--- src/rtl/axistream_snooper.sv ---
// AXI Stream ingress tap: copies each 64-bit packet into the offered packetmem buffer, reports its length, counts drops.
// Optional macro AXIS_SNOOPER_TKEEP_EN: last-beat byte count taken from TKEEP instead of a fixed 8.
module axistream_snooper #(
    parameter int ADDR_WIDTH = 10
) (
    input  logic                  clk,
    input  logic                  rst_n,
    input  logic [63:0]           TDATA,
    input  logic                  TVALID,
    input  logic                  TLAST,
    input  logic [7:0]            TKEEP,
    output logic                  TREADY,
    output logic [ADDR_WIDTH-1:0] snooper_wr_addr,
    output logic [63:0]           snooper_wr_data,
    output logic                  snooper_wr_en,
    output logic                  snooper_done,
    input  logic                  ready_for_snooper,
    output logic [31:0]           len_from_snooper,
    output logic [31:0]           drop_cnt
);

    typedef enum logic [1:0] {
        IDLE    = 2'd0,
        CAPTURE = 2'd1,
        DROP    = 2'd2
    } state_e;

    state_e                state_q, state_d;
    logic                  wr_en_q, wr_en_d;
    logic [ADDR_WIDTH-1:0] wr_addr_q, wr_addr_d;
    logic [63:0]           wr_data_q, wr_data_d;
    logic                  done_q, done_d;
    logic [31:0]           len_q, len_d;
    logic [31:0]           drop_q, drop_d;

    logic                  accept;
    logic [3:0]            last_bytes;
    logic [31:0]           drop_inc;
    logic [31:0]           capture_len;

    // The tap never stalls the link; it is only deaf while held in reset.
    assign TREADY   = rst_n;
    assign accept   = TVALID && TREADY;
    assign drop_inc = (drop_q == 32'hFFFF_FFFF) ? drop_q : drop_q + 32'd1;

`ifdef AXIS_SNOOPER_TKEEP_EN
    always_comb begin
        last_bytes = 4'($countones(TKEEP));
        if (last_bytes == 4'd0) begin
            last_bytes = 4'd8;
        end
    end
`else
    logic unused_tkeep;
    assign unused_tkeep = ^TKEEP;
    assign last_bytes   = 4'd8;
`endif

    // wr_addr_q still holds the previous beat's index, so the finishing beat is index wr_addr_q + 1.
    assign capture_len = ((32'(wr_addr_q) + 32'd1) << 3) + 32'(last_bytes);

    always_comb begin
        state_d   = state_q;
        wr_en_d   = 1'b0;
        wr_addr_d = wr_addr_q;
        wr_data_d = wr_data_q;
        done_d    = 1'b0;
        len_d     = len_q;
        drop_d    = drop_q;
        if (accept) begin
            case (state_q)
                IDLE: begin
                    if (ready_for_snooper && !done_q) begin
                        wr_en_d   = 1'b1;
                        wr_addr_d = '0;
                        wr_data_d = TDATA;
                        if (TLAST) begin
                            done_d = 1'b1;
                            len_d  = 32'(last_bytes);
                        end else begin
                            state_d = CAPTURE;
                        end
                    end else begin
                        drop_d = drop_inc;
                        if (!TLAST) begin
                            state_d = DROP;
                        end
                    end
                end
                CAPTURE: begin
                    if (wr_addr_q == '1) begin
                        drop_d  = drop_inc;
                        state_d = TLAST ? IDLE : DROP;
                    end else begin
                        wr_en_d   = 1'b1;
                        wr_addr_d = wr_addr_q + ADDR_WIDTH'(1);
                        wr_data_d = TDATA;
                        if (TLAST) begin
                            done_d  = 1'b1;
                            len_d   = capture_len;
                            state_d = IDLE;
                        end
                    end
                end
                DROP: begin
                    if (TLAST) begin
                        state_d = IDLE;
                    end
                end
                default: state_d = IDLE;
            endcase
        end
    end

    always_ff @(posedge clk) begin
        if (!rst_n) begin
            state_q   <= IDLE;
            wr_en_q   <= 1'b0;
            wr_addr_q <= '0;
            wr_data_q <= '0;
            done_q    <= 1'b0;
            len_q     <= '0;
            drop_q    <= '0;
        end else begin
            state_q   <= state_d;
            wr_en_q   <= wr_en_d;
            wr_addr_q <= wr_addr_d;
            wr_data_q <= wr_data_d;
            done_q    <= done_d;
            len_q     <= len_d;
            drop_q    <= drop_d;
        end
    end

    assign snooper_wr_en    = wr_en_q;
    assign snooper_wr_addr  = wr_addr_q;
    assign snooper_wr_data  = wr_data_q;
    assign snooper_done     = done_q;
    assign len_from_snooper = len_q;
    assign drop_cnt         = drop_q;

endmodule

--- config.mk ---
export PLATFORM = asap7
export DESIGN_NAME = axistream_snooper
export DESIGN_NICKNAME = d
export VERILOG_FILES = /design/src/rtl/axistream_snooper.sv
export SDC_FILE = /design/constraint.sdc
export NUM_CORES = 1
export LEC_CHECK = 0
export BUFFER_PORTS_ARGS = -buffer_cell BUFx2_ASAP7_75t_R
export CAP_MARGIN = 20
export CORE_UTILIZATION = 55
export CORNER = BC
export DETAILED_ROUTE_END_ITERATION = 8
export HOLD_SLACK_MARGIN = 5.0
export PLACE_DENSITY = 0.86
export SYNTH_ARGS = -nofsm -noshare
export SYNTH_HDL_FRONTEND = slang
export SYNTH_SLANG_ARGS = --single-unit
--- constraint.sdc ---
# times in ps, capacitances in fF
create_clock -name clk -period 548 [get_ports clk]
set_input_delay 54.8 -clock clk [delete_from_list [all_inputs] [get_ports clk]]
set_output_delay 54.8 -clock clk [all_outputs]
set_load 1 [all_outputs]
# ---- After elaboration in Yosys (flattened, before gate mapping)
# Cells that the tools add are included.
dict set report word_totals {
  word_cells 61
  register_bits 142
}
dict set report op_classes {
  eq_ne 11
  n_reduce_logical 10
  muxes 29
  add_sub_neg 4
}
# cell count
set op_table {}
lappend op_table {{two-way mux 32 bit} 7}
lappend op_table {{two-way mux 64 bit} 2}
lappend op_table {{case mux 32 bit (2 select lines)} 2}
lappend op_table {{case mux 64 bit (2 select lines)} 1}
lappend op_table {{adder 32 x 1 -> 32 bit, second input constant} 1}
lappend op_table {{== test 32 bit, second input constant} 1}
lappend op_table {{two-way mux 10 bit} 2}
lappend op_table {{case mux 10 bit (2 select lines)} 1}
lappend op_table {{adder 14 x 4 -> 15 bit, second input constant} 1}
lappend op_table {{inequality test 2 bit, second input constant} 7}
lappend op_table {{two-way mux 2 bit} 6}
lappend op_table {{adder 10 x 1 -> 11 bit, second input constant} 1}
lappend op_table {{adder 10 x 1 -> 10 bit, second input constant} 1}
lappend op_table {{== test 10 bit, second input constant} 1}
lappend op_table {{AND reduction 4 bit} 2}
lappend op_table {{case mux 2 bit (3 select lines)} 1}
lappend op_table {{AND reduction 6 bit} 1}
lappend op_table {{two-way mux 1 bit} 5}
lappend op_table {{case mux 1 bit (2 select lines)} 2}
lappend op_table {{AND reduction 2 bit} 2}
lappend op_table {{== test 2 x 1 -> 1 bit, second input constant} 1}
lappend op_table {{== test 2 bit, second input constant} 1}
lappend op_table {{logical AND 1 bit} 2}
lappend op_table {{logical NOT 2 bit} 1}
lappend op_table {{2 further kinds} 2}

# ---- Logic depth before layout (Yosys ltp)
# Gate-level depths: netlist (run 1).
dict set report depth {
  depth_word 5
  ltp_mapped 10
}

# ---- Worst setup path before layout (run 1)
# No wires, ideal clock.
dict set report synth_path {
  path_kind {register -> register}
  startpoint {register drop_q[6], in the netlist drop_cnt[6]}
  endpoint {register drop_q[31], in the netlist drop_cnt[31]}
  period_less_slack_ps 244.7
  setup_time_ps 14.3
  n_path_buf 2
  slack_ps 303.3
  t_required_ps 533.7
  stages_incl_launch_ff 9
  t_arrival_ps 230.4
  path_cell_list {DFFHQNx1 -> BUFx6f -> OR4x1 -> BUFx6f -> OR5x1 -> OR4x1 -> OR3x2 -> OR5x1 -> OAI21x1}
}
dict set report synth_via {
  elab_chain_cells 4
  word_cells_on_any_way 6
}
# element line
set synth_rtl {}
lappend synth_rtl {{from (decl)} 34} ;# logic [31:0] drop_q, drop_d;
lappend synth_rtl {{from (signal assigned)} 131} ;# drop_q <= drop_d;
lappend synth_rtl {{adder 32 x 1 -> 32 bit or == test 32 bit (tied branches)} 44} ;# assign drop_inc = (drop_q == 32'hFFFF_FFFF) ? drop_q : drop_q + 32'd1;
lappend synth_rtl {{two-way mux 32 bit *} 44}
lappend synth_rtl {{two-way mux 32 bit (on tied branches)} {91, 73}}
lappend synth_rtl {{case mux 32 bit (2 select lines) *} 71} ;# case (state_q)
# Every way passes the cells marked *; elsewhere a longest branch is shown, timed or not. The select of a mux whose other input is x is not followed.
# A chain may end at the register's enable or synchronous reset.

# ---- Worst setup path in the final report (run 1)
dict set report layout_path {
  startpoint {register wr_addr_q[2], in the netlist snooper_wr_addr[2]}
  endpoint {register wr_data_q[14], in the netlist snooper_wr_data[14]}
}
dict set report layout_via {
  elab_chain_cells 3
}
# element line
set layout_rtl {}
lappend layout_rtl {{from (decl)} 30} ;# logic [ADDR_WIDTH-1:0] wr_addr_q, wr_addr_d;
lappend layout_rtl {{from (signal assigned)} 127} ;# wr_addr_q <= wr_addr_d;
lappend layout_rtl {{== test 10 bit} 91} ;# if (wr_addr_q == '1) begin
lappend layout_rtl {{inequality test 2 bit (no source line)} n/a}
lappend layout_rtl {{AND reduction 4 bit (no source line)} n/a}
lappend layout_rtl {{to (signal assigned)} 128} ;# wr_data_q <= wr_data_d;
lappend layout_rtl {{to (decl)} 31} ;# logic [63:0] wr_data_q, wr_data_d;
# No other way between the ends.

==> impl_metrics.tcl, run 1 <==
set metrics [dict create \
    grt_pass1_wl_um 2690 \
    ys_types 37 \
    place.gp.congestion 0.585 \
    ys_seq_area_share_pct 42.8 \
    start_kind "register" \
    hold_viol_final 0 \
    cts_tree "done" \
    synthFlopType "DFFHQNx1" \
    place_area_um2 94.6 \
    crit_path_end_kind "register" \
    netlist_instances 661 \
    portBuffers 188 \
    n_fill_cell 730 \
    cp_cell_sequence "OR4x2 > OR3x1 > OAI21x1 > BUFx6f > OA211x2" \
    dieArea_um2 203 \
    m2_length_um 596 \
    intPower_uw 685 \
    worstHoldStart "TDATA[55]" \
    fmax_mhz 2870 \
    rsz0062_at_grt "no" \
    diodes 0 \
    seqPwrFrac_pct 41.5 \
    clock_path_buffers 2 \
    hold_path_depth 2 \
    synthAdderAreaFrac_pct 0 \
    p_sw_share_pct 21.0 \
    synthTopCellsByArea "DFFHQNx1, OA211x2, NAND2x1, INVx1, BUFx2" \
    grt_usage_pct 10.2 \
    violations "max-slew violations" \
    clkTransAtPathRegs_ps 10 \
    worstSkewPairLatency_ps 61 \
    synth_top_area_share_pct 42.8 \
    async_reset_ff_share_pct 0 \
    cts_resized 0 \
    yosys_warnings 1 \
    cp_slowest_cell "DFFHQNx1" \
    die_h_um 14.2 \
    arrival_ps 396 \
    crit_path_start "snooper_wr_addr[2]$_SDFFE_PN0P_" \
    die_w_um 14.2 \
    wirelength_um 1700 \
    ios 218 \
    htree_levels 4 \
    final_area_um2 100 \
    avgSynthCellArea_um2 0.125 \
    ir_drop_v 0.00297 \
    holdPathEnd "snooper_wr_data[55]$_SDFFE_PN0P_" \
    yosysMostFrequentCell "INVx1" \
    cts_hold_buf 0 \
    power_frac_clock_pct 49.0 \
    setup_viol 0 \
    cp_max_fo 135 \
    path_depth 5 \
    coreArea_um2 148 \
    cts_setup_buffers 0 \
    cts-root-buf "BUFx4" \
    power_leakage_nw 63.7 \
    via_count 6192 \
    drt-vias-per-instance 6.68 \
    min_period_ps 348 \
    combPwrFrac_pct 9.4 \
    required_ps 596 \
    drv_cap 0 \
    initial_utilization_pct 55.6 \
    max_stage_delay_ps 54 \
    final.period_utilization_pct 63.6 \
    multi_input_area_um2 36.3 \
    worstMarginPinSlew_ps 350 \
    wl_m4_um 224 \
    drtAntennaViolNets 0 \
    crit_type "register to register" \
    drc 0 \
    ys_top_cells_by_count "INVx1, DFFHQNx1, NAND2x1" \
    final_nets 903 \
    p_sw_uw 182 \
    worstHoldPathType "input port to register" \
    area_growth_syn_to_layout_pct 21.8 \
    r2r_cells 5 \
    r2r_setup_slack_ps 200 \
    dr.first_iter.drc_count 199 \
    crit_family "simple AND/OR/NAND/NOR gates" \
    synthXorXnorAreaFrac_pct 1.57 \
    synth-seq-cells 121 \
    synth_comb_area_leader "simple AND/OR/NAND/NOR gates" \
    setup_tns_ps 0 \
    grt_pass1_vias 5949 \
    status "complete, but fails checks" \
    reg2reg_to "snooper_wr_data[14]$_SDFFE_PN0P_" \
    syn_area_um2 82.4 \
    synth_compound_area_share_pct 19.7 \
    first_pass_iters 4 \
    yosys.area_share.simple_pct 22.8 \
    skew_ps 3.96 \
    power_uw 867 \
    cts_buffers 17 \
    slew_viol_final 46 \
    clock-sinks 121 \
    rows 45 \
    r2r_start "snooper_wr_addr[2]$_SDFFE_PN0P_" \
    register_area_um2 35.3 \
    p_per_area_nw_per_um2 8640 \
    drive_gt1_share_pct 44.1 \
    dp_hpwl_um 1250 \
    overflow 0 \
    cp.buffers_inverters 1 \
    grt_max_degree 136 \
    synth_top_cell_by_area "DFFHQNx1" \
    relSlewSlack_pct -9.43 \
    routedWlPerCell_um 1.84 \
    wl_m3_um 783 \
]
==> sequential cells by signal, summed over array words and instances, names as in the netlist <==
register,flops
drop_cnt,32
len_from_snooper,11
snooper_done,1
snooper_wr_addr,10
snooper_wr_data,64
snooper_wr_en,1
state_q,2
==> per-stage QoR <==
step / hold slack (ps) / utilization (%) / worst slack (ps) / std cells
final: 14.7 / 67.7 / 200 / 927
after global routing: 10.7 / 67.7 / 224 / 927
after CTS: 12.8 / 67.7 / 257 / 927
after detailed placement: 37.3 / 63.8 / 231 / 897
after global placement: 37.1 / 63.8 / 234 / 897
after floorplan: 35.7 / - / 303 / 681
==> worst max-delay path by stage <==
stage,endpoint,slack [ps]
after CTS,drop_cnt[14]$_SDFFE_PN0P_,257
after detailed placement,drop_cnt[15]$_SDFFE_PN0P_,231
after global routing,snooper_wr_data[33]$_SDFFE_PN0P_,224
after global placement,snooper_wr_data[38]$_SDFFE_PN0P_,234
final,snooper_wr_data[14]$_SDFFE_PN0P_,200
after floorplan,drop_cnt[31]$_SDFFE_PN0P_,303
==> cells in the final DEF, fill, tap and decap left out, types with 2 or more instances in the layout <==
cell      instances
BUFx2           188
AND4x1            8
OR3x1            19
BUFx12            6
XNOR2x2           6
AND5x1            2
AND3x2            2
INVx3             2
BUFx10           16
NAND2x1          82
AND3x1           17
INVx2             2
BUFx4f            4
OA211x2          79
OAI21x1          21
OR5x1             3
AO21x1           12
DFFHQNx1        121
NOR2x1            7
AOI21x1           8
OR3x2             8
OR4x2             7
OR2x4             4
OR2x2             4
TIELOx1          21
AND2x2           13
OA21x2           19
INVx1           124
NOR3x1            3
OR4x1            17
==> kinds of logic (layout without fill, tap and decap cells) <==
logic type / count (synthesis) / count (layout)
simple gates: 198 / 198
flops: 121 / 121
other cells: 1 / 21
buf+inv: 190 / 346
compound gates: 143 / 143
xor+xnor: 8 / 8
==> per-layer routing <==
| layer | GRT usage (%) | share of wire (%) |
|---|---|---|
| M3 | 19.5 | 46 |
| M2 | 22.2 | 35 |
| M7 | 0 | 0 |
| M4 | 4.05 | 13 |
| M5 | 4.35 | 5.8 |
| M6 | 0 | 0 |
==> layout make-up <==
cell class                 instances  area share (%)
multi-input combinational        349            36.1
sequential                       121            35.1
timing repair buffer             190            13.9
clock buffer                      28            5.65
inverter                         126            5.52
tap                               90            2.61
tie                               21           0.915
clock inverter                     2           0.145
==> power groups by stage <==
stage	logic (mW)	registers [mW]	clock network, mW
2_1_floorplan	0.0556	0.369	0
3_3_place_gp	0.0776	0.369	0
3_5_place_dp	0.0784	0.370	0
4_1_cts	0.0789	0.360	0.427
5_1_grt	0.0847	0.361	0.440
6_report	0.0819	0.360	0.425
Power figures use the tool's default switching activity.
==> run 2: changes to the inputs <==
- CORE_UTILIZATION: 55 -> 52
- PLACE_DENSITY: 0.86 -> 0.82
- clock period: 548 -> 360 ps (I/O delays scaled with it)
==> impl_metrics.tcl, run 2 (synthesis gave the netlist of run 1 again) <==
set metrics [dict create \
    place_area_um2 95.0 \
    dr.first_iter.drc_count 165 \
    fmax_mhz 3360 \
    m2_length_um 666 \
    min_period_ps 298 \
    ios 218 \
    r2r_cells 6 \
    final_nets 1025 \
    reg2reg_to "drop_cnt[14]$_SDFFE_PN0P_" \
    place.gp.congestion 0.583 \
    drv_cap 0 \
    r2r_setup_slack_ps 62 \
    worstHoldPathType "input port to register" \
    final_cell_mix "BUFx2, INVx1, DFFHQNx1, NAND2x1, OA211x2" \
    die_h_um 14.6 \
    drc 0 \
    wl_m3_um 988 \
    overflow 0 \
    worstMarginPinSlew_ps 152 \
    endpoint "drop_cnt[14]$_SDFFE_PN0P_" \
    status "complete, no violations" \
    start_kind "register" \
    dp_hpwl_um 1270 \
    diodes 0 \
    clock-sinks 121 \
    slew_viol_final 0 \
    portBuffers 188 \
    required_ps 408 \
    r2r_start "snooper_wr_addr[2]$_SDFFE_PN0P_" \
    dieArea_um2 213 \
    final_common_cell "BUFx2" \
    cp_max_fo 17 \
    crit_path_start "snooper_wr_addr[2]$_SDFFE_PN0P_" \
    cts-root-buf "BUFx4" \
    wirelength_um 2000 \
    drive_gt1_share_pct 51.3 \
    grt_pass1_vias 6354 \
    clkTransAtPathRegs_ps 11 \
    final_area_um2 110 \
    coreArea_um2 156 \
    largest_reg_flops 64 \
    worstHoldStart "TDATA[57]" \
    final.period_utilization_pct 82.6 \
    die_w_um 14.6 \
    clock_path_buffers 2 \
    hold_ws_ps 7.45 \
    via_count 6878 \
    drtAntennaViolNets 0 \
    rsz0062_at_grt "no" \
    first_pass_iters 3 \
    rows 46 \
    drt-vias-per-instance 6.53 \
    n_fill_cell 647 \
    skew_ps 4.94 \
    grt_usage_pct 10.6 \
    initial_utilization_pct 53.0 \
    setup_viol 0 \
    htree_levels 4 \
    wl_m4_um 246 \
    arrival_ps 345 \
    routedWlPerCell_um 1.90 \
    area_growth_syn_to_layout_pct 33.7 \
    crit_path_end_kind "register" \
    setup_tns_ps 0 \
    hold_viol_final 0 \
    cts_tree "done" \
    p_per_area_nw_per_um2 12900 \
    cts_setup_buffers 0 \
    grt_max_degree 120 \
    power_leakage_nw 70.1 \
    ir_drop_v 0.00416 \
    relSlewSlack_pct 52.4 \
    worstSkewPairLatency_ps 62 \
    grt_pass1_wl_um 2960 \
    crit_type "register to register" \
    cts_buffers 17 \
]
## run 2: worst min-delay path by stage
stage | slack, ps | end | cells past startpoint
after global placement | 37 | drop_cnt[31]$_SDFFE_PN0P_ | 1
after CTS | 5 | snooper_wr_data[63]$_SDFFE_PN0P_ | 3
after detailed placement | 37 | drop_cnt[31]$_SDFFE_PN0P_ | 1
after global routing | 5 | snooper_wr_data[23]$_SDFFE_PN0P_ | 3
after floorplan | 36 | drop_cnt[31]$_SDFFE_PN0P_ | 1
final | 7 | snooper_wr_data[57]$_SDFFE_PN0P_ | 3
## run 2: layout make-up
| cell class | instances | area, µm² | share of cell area [%] |
|---|---|---|---|
| Clock buffer | 28 | 6.20 | 5.62 |
| Clock inverter | 4 | 0.350 | 0.318 |
| Inverter | 126 | 5.54 | 5.03 |
| Multi-Input combinational cell | 349 | 36.3 | 32.9 |
| Sequential cell | 121 | 35.3 | 32.0 |
| Tap cell | 92 | 2.68 | 2.43 |
| Tie cell | 21 | 0.919 | 0.834 |
| Timing Repair Buffer | 312 | 22.9 | 20.8 |
## run 2: layer usage
metal	global-route usage, %	share of wire, %	up-vias
M1	-	-	2709
M2	22.4	33	3546
M3	21.3	49	501
M4	4.17	12	122
M5	3.88	5.0	0
M6	0	0	0
M7	0	0	-
## run 2: stage by stage
step	std cells	total power, mW	worst slack (ps)	util [%]
3_3_place_gp	902	0.679	72.8	61.0
6_report	1053	1.42	62.5	70.8
4_1_cts	1001	1.40	65.2	68.4
2_1_floorplan	681	0.646	115	-
5_1_grt	1053	1.44	54.9	70.8
3_5_place_dp	902	0.681	67.1	61.0
## run 2: power by group
| group | switching [mW] | internal (mW) |
|---|---|---|
| sequential | 0.0140 | 0.534 |
| combinational | 0.0669 | 0.0841 |
| clock | 0.225 | 0.492 |
| total | 0.306 | 1.11 |
## run 2: what timing repair did
item | 4_1_cts | 5_1_grt
hold buffers | 67 | 52
endpoints found under the hold margin | 67 | 52
gates resized for setup | 0 | 0
## run 2: worst max-delay path, stage by stage (launching register included)
cell,delay (ps)
DFFHQNx1,54
OR4x2,46
OR3x2,32
AO211x2,33
OR3x1,66
OR3x1,38
AOI21x1,11
